File: src/rtl/jtdd_adpcm_fetch_pkg.sv
// Shared types and widths for the ADPCM ROM prefetch buffer.
package jtdd_adpcm_fetch_pkg;

  localparam int unsigned DATA_W = 16;
  localparam int unsigned BYTE_W = 8;

  typedef enum logic [1:0] {
    IDLE  = 2'd0,
    FETCH = 2'd1,
    PREF  = 2'd2
  } state_t;

  // Little-endian byte pick: even address is the low byte.
  function automatic logic [BYTE_W-1:0] byte_sel(input logic [DATA_W-1:0] word,
                                                 input logic odd);
    return odd ? word[15:8] : word[7:0];
  endfunction

endpackage

File: src/rtl/jtdd_adpcm_fetch_if.sv
// Client byte-ROM port plus SDRAM word channel of the prefetch buffer.
interface jtdd_adpcm_fetch_if #(
  parameter int unsigned AW = 16
);
  logic          rom_cs;
  logic [AW-1:0] rom_addr;
  logic [7:0]    rom_data;
  logic          rom_ok;
  logic [AW-2:0] sdram_addr;
  logic          sdram_req;
  logic [15:0]   sdram_data;
  logic          sdram_ok;

  // Environment side: ADPCM player and SDRAM controller.
  modport master (
    output rom_cs, rom_addr, sdram_data, sdram_ok,
    input  rom_data, rom_ok, sdram_addr, sdram_req
  );

  // Buffer side.
  modport slave (
    input  rom_cs, rom_addr, sdram_data, sdram_ok,
    output rom_data, rom_ok, sdram_addr, sdram_req
  );
endinterface

File: src/rtl/jtdd_adpcm_fetch_entry.sv
// One buffer entry: tag/valid/data registers and a hit comparator.
module jtdd_adpcm_fetch_entry
  import jtdd_adpcm_fetch_pkg::*;
#(
  parameter int unsigned TW = 15
) (
  input  logic              clk,
  input  logic              rst_n,
  input  logic              load,
  input  logic              inv,
  input  logic [TW-1:0]     wr_tag,
  input  logic [DATA_W-1:0] wr_data,
  input  logic [TW-1:0]     wa,
  output logic              valid,
  output logic [TW-1:0]     tag,
  output logic [DATA_W-1:0] data,
  output logic              hit_c
);

  // Load on fill completion; invalidate when chosen as the next fill target.
  always_ff @(posedge clk) begin
    if (!rst_n) begin
      valid <= 1'b0;
      tag   <= '0;
      data  <= '0;
    end else if (load) begin
      valid <= 1'b1;
      tag   <= wr_tag;
      data  <= wr_data;
    end else if (inv) begin
      valid <= 1'b0;
    end
  end

  assign hit_c = valid && (tag == wa);

endmodule

File: src/rtl/jtdd_adpcm_fetch.sv
// Two-entry prefetch buffer between the byte-wide ADPCM ROM port and SDRAM.
module jtdd_adpcm_fetch
  import jtdd_adpcm_fetch_pkg::*;
#(
  parameter int unsigned AW = 16
) (
  input logic               clk,
  input logic               rst_n,
  jtdd_adpcm_fetch_if.slave bus
);

  localparam int unsigned TW = AW - 1;

  state_t            state, state_nx;
  logic              req, mru, tgt;
  logic              issue, done, iss_tgt, other, other_holds;
  logic [TW-1:0]     req_addr, iss_addr, wa, wa_nx;
  logic [1:0]        valid, hit, load, inv;
  logic [TW-1:0]     tag  [2];
  logic [DATA_W-1:0] data [2];

  for (genvar i = 0; i < 2; i++) begin : g_entry
    jtdd_adpcm_fetch_entry #(.TW(TW)) u_entry (
      .clk     (clk),
      .rst_n   (rst_n),
      .load    (load[i]),
      .inv     (inv[i]),
      .wr_tag  (req_addr),
      .wr_data (bus.sdram_data),
      .wa      (wa),
      .valid   (valid[i]),
      .tag     (tag[i]),
      .data    (data[i]),
      .hit_c   (hit[i])
    );
  end

  assign wa    = bus.rom_addr[AW-1:1];
  assign wa_nx = wa + TW'(1);
  assign load  = {done & tgt, done & ~tgt};
  assign inv   = {issue & iss_tgt, issue & ~iss_tgt};

  // The prefetch slot is whichever entry is not serving the current address.
  assign other       = hit[0];
  assign other_holds = valid[other] && (tag[other] == wa_nx);

  // Zero-latency hit path; E0 has priority if both entries match.
  assign bus.rom_ok   = bus.rom_cs & (|hit);
  assign bus.rom_data = hit[0] ? byte_sel(data[0], bus.rom_addr[0]) :
                        hit[1] ? byte_sel(data[1], bus.rom_addr[0]) : 8'h00;
  assign bus.sdram_req  = req;
  assign bus.sdram_addr = req_addr;

  // Next state: demand miss first, then sequential prefetch; never abort.
  always_comb begin
    state_nx = state;
    issue    = 1'b0;
    done     = 1'b0;
    iss_tgt  = tgt;
    iss_addr = req_addr;
    case (state)
      IDLE: begin
        if (bus.rom_cs) begin
          if (!(|hit)) begin
            state_nx = FETCH;
            issue    = 1'b1;
            iss_addr = wa;
            iss_tgt  = valid[0] ? ~mru : 1'b0;
          end else if (!other_holds) begin
            state_nx = PREF;
            issue    = 1'b1;
            iss_addr = wa_nx;
            iss_tgt  = other;
          end
        end
      end
      FETCH, PREF: begin
        if (bus.sdram_ok) begin
          done     = 1'b1;
          state_nx = IDLE;
        end
      end
      default: state_nx = IDLE;
    endcase
  end

  // State, request, target and most-recently-hit registers.
  always_ff @(posedge clk) begin
    if (!rst_n) begin
      state    <= IDLE;
      req      <= 1'b0;
      req_addr <= '0;
      tgt      <= 1'b0;
      mru      <= 1'b0;
    end else begin
      state <= state_nx;
      req   <= (state_nx != IDLE);
      if (issue) begin
        req_addr <= iss_addr;
        tgt      <= iss_tgt;
      end
      if (bus.rom_cs && (|hit)) mru <= ~hit[0];
    end
  end

endmodule

File: src/flat_wrapper.sv
// flat-port wrapper written by rule: the top's interface ports become plain ports
module jtdd_adpcm_fetch_flat import jtdd_adpcm_fetch_pkg::*;
#(
  parameter int unsigned AW = 16
)
  (clk, rst_n, bus_rom_cs, bus_rom_addr, bus_sdram_data, bus_sdram_ok, bus_rom_data, bus_rom_ok, bus_sdram_addr, bus_sdram_req);
  jtdd_adpcm_fetch_if #(.AW(AW)) bus_i ();
  input logic clk;
  input logic rst_n;
  input wire logic [$bits(bus_i.rom_cs)-1:0] bus_rom_cs;
  input wire logic [$bits(bus_i.rom_addr)-1:0] bus_rom_addr;
  input wire logic [$bits(bus_i.sdram_data)-1:0] bus_sdram_data;
  input wire logic [$bits(bus_i.sdram_ok)-1:0] bus_sdram_ok;
  output wire logic [$bits(bus_i.rom_data)-1:0] bus_rom_data;
  output wire logic [$bits(bus_i.rom_ok)-1:0] bus_rom_ok;
  output wire logic [$bits(bus_i.sdram_addr)-1:0] bus_sdram_addr;
  output wire logic [$bits(bus_i.sdram_req)-1:0] bus_sdram_req;
  assign bus_i.rom_cs = bus_rom_cs;
  assign bus_i.rom_addr = bus_rom_addr;
  assign bus_i.sdram_data = bus_sdram_data;
  assign bus_i.sdram_ok = bus_sdram_ok;
  assign bus_rom_data = bus_i.rom_data;
  assign bus_rom_ok = bus_i.rom_ok;
  assign bus_sdram_addr = bus_i.sdram_addr;
  assign bus_sdram_req = bus_i.sdram_req;
  jtdd_adpcm_fetch #(.AW(AW)) u_core (.clk(clk), .rst_n(rst_n), .bus(bus_i));
endmodule
File: config.mk
export PLATFORM = asap7
export DESIGN_NAME = jtdd_adpcm_fetch_flat
export DESIGN_NICKNAME = d
export VERILOG_FILES = /design/src/rtl/jtdd_adpcm_fetch_pkg.sv /design/src/rtl/jtdd_adpcm_fetch_if.sv /design/src/rtl/jtdd_adpcm_fetch_entry.sv /design/src/rtl/jtdd_adpcm_fetch.sv /design/src/flat_wrapper.sv
export SDC_FILE = /design/constraint.sdc
export NUM_CORES = 1
export LEC_CHECK = 0
export BUFFER_PORTS_ARGS = -buffer_cell BUFx2_ASAP7_75t_R
export CAP_MARGIN = 20
export CORE_UTILIZATION = 30
export CORNER = TC
export DETAILED_ROUTE_END_ITERATION = 12
export MAX_ROUTING_LAYER = M5
export SETUP_SLACK_MARGIN = 10.0
export SLEW_MARGIN = 20
export SYNTH_ARGS = -nofsm -noshare
export SYNTH_HDL_FRONTEND = slang
export SYNTH_SLANG_ARGS = --single-unit
File: constraint.sdc
# times in ps, capacitances in fF
create_clock -name clk -period 1170 [get_ports clk]
set_input_delay 175.5 -clock clk [delete_from_list [all_inputs] [get_ports clk]]
set_output_delay 175.5 -clock clk [all_outputs]
set_load 0.5 [all_outputs]
==> results.sh, run 1 <==
export IMPL_switching_share_pct=28.5
export IMPL_max_freq_mhz=1360
export IMPL_place_congestion=0.674
export IMPL_first_pass_iters=4
export IMPL_r2r_cells=11
export IMPL_ctsHtreeMaxLevel=3
export IMPL_max_cap_violations=0
export IMPL_startpoint_type="input pin"
export IMPL_min_period_over_period_pct=63.0
export IMPL_synthFlopType="DFFHQNx1"
export IMPL_synth_commonest_cells="NAND2x1 (96), OA211x2 (92), DFFHQNx1 (84)"
export IMPL_io_buffers=60
export IMPL_antenna_cells=0
export IMPL_timing_final_ws_setup_ps=433
export IMPL_yosysTopAreaCell="DFFHQNx1"
export IMPL_placed_area_sq_um=86.8
export IMPL_clock_sinks=84
export IMPL_cts_made_buffers=9
export IMPL_critical_path_class="input pin to output port"
export IMPL_slew_headroom_pct=24.9
export IMPL_drive_gt1_share_pct=44.0
export IMPL_routed_wirelength_microns=1950
export IMPL_antenna_left=0
export IMPL_path_cells="BUFx2 -> XOR2x2 -> AND4x1 -> AND4x1 -> NAND2x1 -> NAND2x1 -> OA21x2 -> BUFx2"
export IMPL_yosys_warnings=1
export IMPL_async_reset_ff_share_pct=0
export IMPL_fin_util_pct=32.9
export IMPL_multi_input_area_sq_um=52.1
export IMPL_fin_skew_ps=5.38
export IMPL_max_stage_delay_ps=88
export IMPL_clk_pin_slew_ps=30
export IMPL_post_synth_top_count_cell="NAND2x1"
export IMPL_wl_m2_microns=825
export IMPL_pwr_share_seq_pct=46.4
export IMPL_core_area_sq_um=274
export IMPL_grt_overflow_total=0
export IMPL_seq_area_sq_um=24.5
export IMPL_combPwrFrac_pct=19.4
export IMPL_clock_power_share_pct=34.2
export IMPL_floorplan_rows=61
export IMPL_wl_m4_microns=132
export IMPL_hold_viol=0
export IMPL_critical_path_buf_inv_count=2
export IMPL_wl_m3_microns=923
export IMPL_whs_path_depth=2
export IMPL_reg2reg_to="u_core.bus.sdram_addr[10]"
export IMPL_wl_per_cell_microns=2.43
export IMPL_period_needed_ps=737
export IMPL_hold_path_end="u_core.bus.sdram_addr[12]"
export IMPL_hold_start="u_core.bus.sdram_addr[12]"
export IMPL_worstMarginPinSlew_ps=240
export IMPL_drcViolationCount=0
export IMPL_critPathTopFamily="simple AND/OR/NAND/NOR gates"
export IMPL_p_per_area_nw_per_um2=2240
export IMPL_cts_hold_buf=0
export IMPL_nNetsFinal=708
export IMPL_synth_nets=686
export IMPL_grt_total_usage_pct=8.83
export IMPL_drv_slew=0
export IMPL_hold_path_class="flop to flop"
export IMPL_yosysSeqAreaShare_pct=29.3
export IMPL_crit_fanout=14
export IMPL_hpwl_microns=1360
export IMPL_areaGrowthSynthToFinish_pct=7.79
export IMPL_synth_cell_types=39
export IMPL_timing_hold_ws_ps=67.8
export IMPL_start_util_pct=30.5
export IMPL_p_leak_nw=77.4
export IMPL_dieArea_sq_um=349
export IMPL_cts_resized=0
export IMPL_grt_setup_unrepaired="no"
export IMPL_stdcell_area_sq_um=90.0
export IMPL_cts_setup_buffers=0
export IMPL_grt_pass1_wl_microns=2930
export IMPL_grt_pass1_vias=5325
export IMPL_cp_slowest_cell="NAND2x1"
export IMPL_arrival_ps=562
export IMPL_die_w_microns=18.7
export IMPL_vias=5948
export IMPL_r2r_start="u_core.g_entry[0].u_entry.tag[7]"
export IMPL_worst_setup_path_end_kind="output port"
export IMPL_switching_power_uw=57.5
export IMPL_clk_latency_ps=69
export IMPL_syn_area_sq_um=83.5
export IMPL_r2r_slack_ps=572
export IMPL_grt_max_degree=83
export IMPL_vdd_drop_max_v=0.00112
export IMPL_vias_per_cell=7.44
export IMPL_ioPinCount=61
export IMPL_cp_required_ps=995
export IMPL_setup_violations=0
export IMPL_fillers=1274
export IMPL_ys_ff_latch=84
export IMPL_drtIter0Drc=124
export IMPL_internal_power_uw=144
export IMPL_clockRootBuffer="BUFx4"
export IMPL_synth_area_top_cells="DFFHQNx1 (29%), OA211x2 (13%), NAND2x1 (10%), XNOR2x2 (6.3%), XOR2x2 (3.8%)"
export IMPL_synth_area_per_cell_sq_um=0.128
export IMPL_status="finished, final reports clean"
export IMPL_cts_tree="built"
export IMPL_pre_cts_ws_ps=437
export IMPL_clk_path_buf_depth=2
export IMPL_synth_top_area_share_pct=29.3
export IMPL_die_h_microns=18.7
export IMPL_synthCells=650
export IMPL_tns_ps=0
-- worst max-delay path by stage --
stage | startpoint | end | slack (ps) | cells past startpoint
4_1_cts | bus_rom_addr[2] | bus_rom_ok | 437 | 8
5_1_grt | bus_rom_addr[2] | bus_rom_data[0] | 419 | 8
3_5_place_dp | bus_rom_addr[2] | bus_rom_ok | 437 | 8
2_1_floorplan | bus_rom_addr[15] | bus_rom_data[0] | 532 | 10
6_report | bus_rom_addr[2] | bus_rom_data[0] | 433 | 8
3_3_place_gp | bus_rom_addr[2] | bus_rom_ok | 442 | 8
-- registers in the layout, indices dropped and copies added, names as in the netlist --
| register | cells |
|---|---|
| u_core.mru | 1 |
| u_core.g_entry.u_entry.valid | 2 |
| u_core.state | 2 |
| u_core.g_entry.u_entry.data | 32 |
| u_core.tgt | 1 |
| u_core.bus.sdram_addr | 15 |
| u_core.g_entry.u_entry.tag | 30 |
| u_core.bus.sdram_req | 1 |
-- final cells by class --
type                    count  area share [%]
well taps                 122            3.95
multi-input cells         468            57.9
inverters                  44            2.19
clock buffers              11            1.99
clock inverters             5            1.07
flip-flops and latches     84            27.2
repair buffers             65            5.67
-- layout by cell type, fill, tap and decap left out, drive strengths merged, types with 11 or more instances in the layout --
cell type  instances
AND2              30
AND3              19
AND4              13
AO21              27
BUF               76
DFFHQN            84
INV               47
NAND2             96
NOR2              16
OA21              12
OA211             92
OR2               22
OR3               11
OR4               20
XNOR2             41
XOR2              20
-- per-layer routing --
metal,up-vias,GRT usage (%),part of all wire (%)
M7,-,-,0
M6,0,-,0
M5,0,2.00,3.3
M4,52,1.76,6.8
M3,294,13.1,47
M2,3282,16.2,42
M1,2320,-,-
-- tightest hold or removal path, stage by stage, from the launching register on --
cell and delay [ps]:
DFFHQNx1 54, AND2x2 21, AOI211x1 9
-- logic make-up (layout without fill, tap and decap cells) --
kind of cell	count (synthesis)	in the layout	share of synthesized area (%)
xor gates and xnor gates	61	61	11.9
buffers and inverters	98	125	8.24
DFF	84	84	29.3
AOI/OAI and AO/OA	163	163	23.0
and+or+nand+nor	244	244	27.5
-- per-stage QoR --
| step | std cells | power (mW) |
|---|---|---|
| 2_1_floorplan | 650 | 0.130 |
| 3_3_place_gp | 781 | 0.136 |
| 3_5_place_dp | 781 | 0.136 |
| 4_1_cts | 797 | 0.203 |
| 5_1_grt | 799 | 0.207 |
| 6_report | 799 | 0.202 |
-- power by group through the flow --
| stage | sequential, mW | clock, mW | combinational, mW |
|---|---|---|---|
| floorplan | 0.0967 | 0 | 0.0337 |
| CTS | 0.0936 | 0.0701 | 0.0388 |
| finish | 0.0936 | 0.0690 | 0.0391 |
| global route | 0.0939 | 0.0724 | 0.0411 |
| detailed placement | 0.0973 | 0 | 0.0387 |
| global placement | 0.0973 | 0 | 0.0388 |
Power figures use the tool's default switching activity.
==> run 2: changes to the inputs <==
clock period = 620 ps   (was 1170 ps; I/O delays follow)
==> results.sh, run 2 (synthesis results as in run 1) <==
export IMPL_grt_pass1_wl_microns=2940
export IMPL_drive_gt1_share_pct=45.0
export IMPL_final_common_cell="NAND2x1"
export IMPL_hold_start="bus_sdram_data[12]"
export IMPL_cts_tree="built"
export IMPL_p_per_area_nw_per_um2=4190
export IMPL_areaGrowthSynthToFinish_pct=9.08
export IMPL_r2r_start="u_core.g_entry[0].u_entry.tag[7]"
export IMPL_grt_pass1_vias=5399
export IMPL_critPathTopFamily="simple AND/OR/NAND/NOR gates"
export IMPL_timing_hold_ws_ps=50.0
export IMPL_nNetsFinal=720
export IMPL_p_leak_nw=79.3
export IMPL_setup_violations=0
export IMPL_power_uw=382
export IMPL_io_buffers=60
export IMPL_tns_ps=0
export IMPL_critical_path_class="flop to output port"
export IMPL_cts_setup_buffers=0
export IMPL_crit_fanout=13
export IMPL_fin_skew_ps=5.14
export IMPL_cp_required_ps=527
export IMPL_path_cells="XOR2x2 -> AND4x1 -> AND4x1 -> NAND2x1 -> NAND2x1 -> OA21x2 -> BUFx2"
export IMPL_hpwl_microns=1410
export IMPL_status="finished, final reports clean"
export IMPL_max_stage_delay_ps=80
export IMPL_clk_pin_slew_ps=33
export IMPL_startpoint_type="flop"
export IMPL_crit_start="u_core.g_entry[0].u_entry.tag[1]"
export IMPL_clockRootBuffer="BUFx4"
export IMPL_cts_hold_buf=0
export IMPL_hold_path_class="input pin to flop"
export IMPL_max_freq_mhz=1740
export IMPL_largest_reg_flops=32
export IMPL_wl_per_cell_microns=2.43
export IMPL_clk_path_buf_depth=2
export IMPL_max_cap_violations=0
export IMPL_fin_util_pct=33.2
export IMPL_antenna_cells=0
export IMPL_max_flop_register="u_core.g_entry.u_entry.data"
export IMPL_dp_cells=793
export IMPL_vias=6051
export IMPL_first_pass_iters=4
export IMPL_critical_path_buf_inv_count=1
export IMPL_start_util_pct=30.5
export IMPL_clk_latency_ps=69
export IMPL_die_w_microns=18.7
export IMPL_layout_common_cells="NAND2x1 (96), OA211x2 (92), DFFHQNx1 (84)"
export IMPL_grt_total_usage_pct=8.88
export IMPL_vias_per_cell=7.46
export IMPL_instances_no_fill=811
export IMPL_grt_setup_unrepaired="no"
export IMPL_routed_wirelength_microns=1970
export IMPL_slew_headroom_pct=28.5
export IMPL_arrival_ps=483
export IMPL_worstMarginPinSlew_ps=229
export IMPL_cts_resized=0
export IMPL_die_h_microns=18.7
export IMPL_worst_setup_path_end_kind="output port"
export IMPL_clock_sinks=84
export IMPL_drcViolationCount=0
export IMPL_period_needed_ps=576
export IMPL_drtIter0Drc=158
export IMPL_min_period_over_period_pct=92.9
export IMPL_drv_slew=0
export IMPL_hold_viol=0
export IMPL_floorplan_rows=61
export IMPL_grt_overflow_total=0
export IMPL_antenna_left=0
export IMPL_cp_slowest_cell="DFFHQNx1"
export IMPL_cts_made_buffers=9
export IMPL_core_area_sq_um=274
export IMPL_ctsHtreeMaxLevel=3
export IMPL_place_congestion=0.706
export IMPL_ioPinCount=61
export IMPL_dieArea_sq_um=349
export IMPL_vdd_drop_max_v=0.00181
export IMPL_grt_max_degree=83
export IMPL_fillers=1312
[run 2: path summary, 6_finish.rpt]
check        slack [ps]                            endpoint  cells after the start
min reg2reg          68           u_core.bus.sdram_addr[12]                      2
max reg2reg          67            u_core.bus.sdram_addr[9]                     10
max                  44                     bus_rom_data[2]                      7
min                  50  u_core.g_entry[0].u_entry.data[12]                      2
[run 2: through the flow]
stage / cell area (sq um) / setup WS (ps)
floorplan: 83.5 / 115
global placement: 87.8 / 35.4
detailed placement: 87.8 / 34.7
CTS: 90.5 / 41.4
global route: 91.1 / 24.2
finish: 91.1 / 44.2
[run 2: routing by layer]
layer,part of all wire (%),global-route usage [%],up-vias,wire (microns)
M7,0,-,-,0
M5,2.6,1.59,0,51
M6,0,-,0,0
M3,48,13.3,314,938
M2,42,16.4,3348,836
M4,7.4,1.87,46,146
M1,-,-,2343,-
[run 2: where the power goes]
| part | internal [mW] | switching (mW) | leakage, nW | total (mW) |
|---|---|---|---|---|
| Clock | 0.0634 | 0.0666 | 3.15 | 0.130 |
| Combinational | 0.0396 | 0.0355 | 57.5 | 0.0752 |
| Sequential | 0.169 | 0.00709 | 18.7 | 0.177 |
[run 2: cell type report]
type                            count  area, sq um  share of cell area (%)
Multi-Input combinational cell    468         52.1                    57.2
Sequential cell                    84         24.5                    26.9
Timing Repair Buffer               77         6.21                    6.82
Tap cell                          122         3.56                    3.91
Inverter                           44         1.97                    2.16
Clock buffer                       11         1.79                    1.97
Clock inverter                      5        0.933                    1.02
==> run 3: changes to the inputs <==
SETUP_SLACK_MARGIN = unset   (was 10.0)
clock period = 550 ps   (was 620 ps; I/O delays follow)
==> results.sh, run 3 (synthesis results as in run 1) <==
export IMPL_floorplan_rows=61
export IMPL_clock_power_share_pct=33.4
export IMPL_drtIter0Drc=160
export IMPL_hold_path_class="input pin to flop"
export IMPL_cp_slowest_cell="DFFHQNx2"
export IMPL_final_common_cell="NAND2x1"
export IMPL_switching_share_pct=28.0
export IMPL_switching_power_uw=121
export IMPL_crit_top_cell="BUFx3"
export IMPL_largest_reg_flops=32
export IMPL_layout_common_cells="NAND2x1 (95), OA211x2 (92), DFFHQNx1 (83)"
export IMPL_period_needed_ps=535
export IMPL_cp_required_ps=468
export IMPL_antenna_cells=0
export IMPL_r2r_cells=12
export IMPL_combPwrFrac_pct=20.7
export IMPL_dieArea_sq_um=349
export IMPL_grt_overflow_total=0
export IMPL_whs_path_depth=2
export IMPL_io_buffers=60
export IMPL_die_h_microns=18.7
export IMPL_arrival_ps=452
export IMPL_grt_setup_unrepaired="no"
export IMPL_drv_slew=0
export IMPL_wl_per_cell_microns=2.35
export IMPL_tns_ps=0
export IMPL_setup_violations=0
export IMPL_p_leak_nw=84.4
export IMPL_routed_wirelength_microns=1970
export IMPL_pwr_share_seq_pct=45.9
export IMPL_start_util_pct=30.5
export IMPL_cts_made_buffers=9
export IMPL_clk_pin_slew_ps=30
export IMPL_clk_latency_ps=67
export IMPL_die_w_microns=18.7
export IMPL_ioPinCount=61
export IMPL_areaGrowthSynthToFinish_pct=11.8
export IMPL_vias=6097
export IMPL_place_congestion=0.704
export IMPL_critical_path_class="flop to output port"
export IMPL_startpoint_type="flop"
export IMPL_hpwl_microns=1430
export IMPL_fillers=1300
export IMPL_grt_pass1_vias=5543
export IMPL_ctsHtreeMaxLevel=3
export IMPL_clk_path_buf_depth=2
export IMPL_status="finished, final reports clean"
export IMPL_grt_total_usage_pct=9.08
export IMPL_drcViolationCount=0
export IMPL_max_flop_register="u_core.g_entry.u_entry.data"
export IMPL_clockRootBuffer="BUFx4"
export IMPL_vias_per_cell=7.28
export IMPL_worstMarginPinSlew_ps=198
export IMPL_first_pass_iters=4
export IMPL_timing_hold_ws_ps=42.9
export IMPL_cts_tree="built"
export IMPL_slew_headroom_pct=38.2
export IMPL_crit_fanout=23
export IMPL_core_area_sq_um=274
export IMPL_grt_pass1_wl_microns=3020
export IMPL_max_freq_mhz=1870
export IMPL_min_period_over_period_pct=97.3
export IMPL_max_cap_violations=0
export IMPL_nNetsFinal=747
export IMPL_max_stage_delay_ps=79
export IMPL_fin_skew_ps=4.35
export IMPL_p_per_area_nw_per_um2=4630
export IMPL_worst_setup_path_end_kind="output port"
export IMPL_path_cells="XNOR2x1 -> OR4x1 -> OR5x1 -> BUFx3 -> BUFx3 -> AND2x2 -> AOI211x1 -> OA21x2 -> BUFx2"
export IMPL_grt_max_degree=83
export IMPL_vdd_drop_max_v=0.00319
export IMPL_internal_power_uw=311
export IMPL_hold_viol=0
export IMPL_clock_sinks=84
export IMPL_drive_gt1_share_pct=47.3
export IMPL_antenna_left=0
[run 3: cell types whose count changed in the layout (fill, tap and decap cells not counted), sizes merged]
cell	change
BUF	+28
INV	+1
CKINVDC	-2
[run 3: timing repair]
item / 4_1_cts / 5_1_grt
setup endpoints to repair: 0 / 8
setup buffers: 0 / 4
hold buffers: 0 / 0
gates resized for setup: 0 / 2
[run 3: stage by stage]
stage          cell area (sq um)  power (mW)  utilization [%]  std cells  setup WS, ps
2_1_floorplan               83.5       0.277                -        650          55.9
3_3_place_gp                90.1       0.294             32.9        816          21.3
3_5_place_dp                90.1       0.294             32.9        816          21.9
4_1_cts                     92.4       0.432             33.7        832          5.07
5_1_grt                     93.3       0.444             34.1        838         0.297
6_report                    93.3       0.432             34.1        838          15.0
[run 3: path summary, 6_finish.rpt]
path                            slack (ps)                                end                              start
worst max-delay path                    15                    bus_rom_data[6]  u_core.g_entry[0].u_entry.tag[12]
worst min-delay path                    43  u_core.g_entry[1].u_entry.data[1]                  bus_sdram_data[1]
worst max register to register          57          u_core.bus.sdram_addr[10]  u_core.g_entry[0].u_entry.tag[11]
worst min register to register          68          u_core.bus.sdram_addr[12]          u_core.bus.sdram_addr[12]
[run 3: power groups by stage]
stage	combinational, mW	clock (mW)	sequential, mW
floorplan	0.0717	0	0.206
global placement	0.0879	0	0.206
detailed placement	0.0876	0	0.206
CTS	0.0881	0.145	0.198
global route	0.0940	0.151	0.199
finish	0.0893	0.144	0.198
[run 3: cell type report]
type	count	area [sq um]	share of cell area, %
clock inverters	4	0.423	0.453
repair buffers	104	8.81	9.44
well taps	122	3.56	3.81
multi-input cells	468	52.2	55.9
flip-flops and latches	84	24.5	26.3
inverters	44	1.97	2.11
clock buffers	12	1.87	2.00
[run 3: worst max-delay path, delay by kind of cell, from the launching register on]
kind | cells | cell delay, ps
buffers and inverters | 3 | 77
flip-flops | 1 | 79
XOR/XNOR | 1 | 41
AO/OA/AOI/OAI | 2 | 41
AND/OR/NAND/NOR | 3 | 130
[run 3: per-layer routing]
metal | global-route usage, % | routed length (microns)
M2 | 16.8 | 856
M3 | 13.4 | 934
M4 | 1.93 | 128
M5 | 1.81 | 52
M6 | - | 0
M7 | - | 0
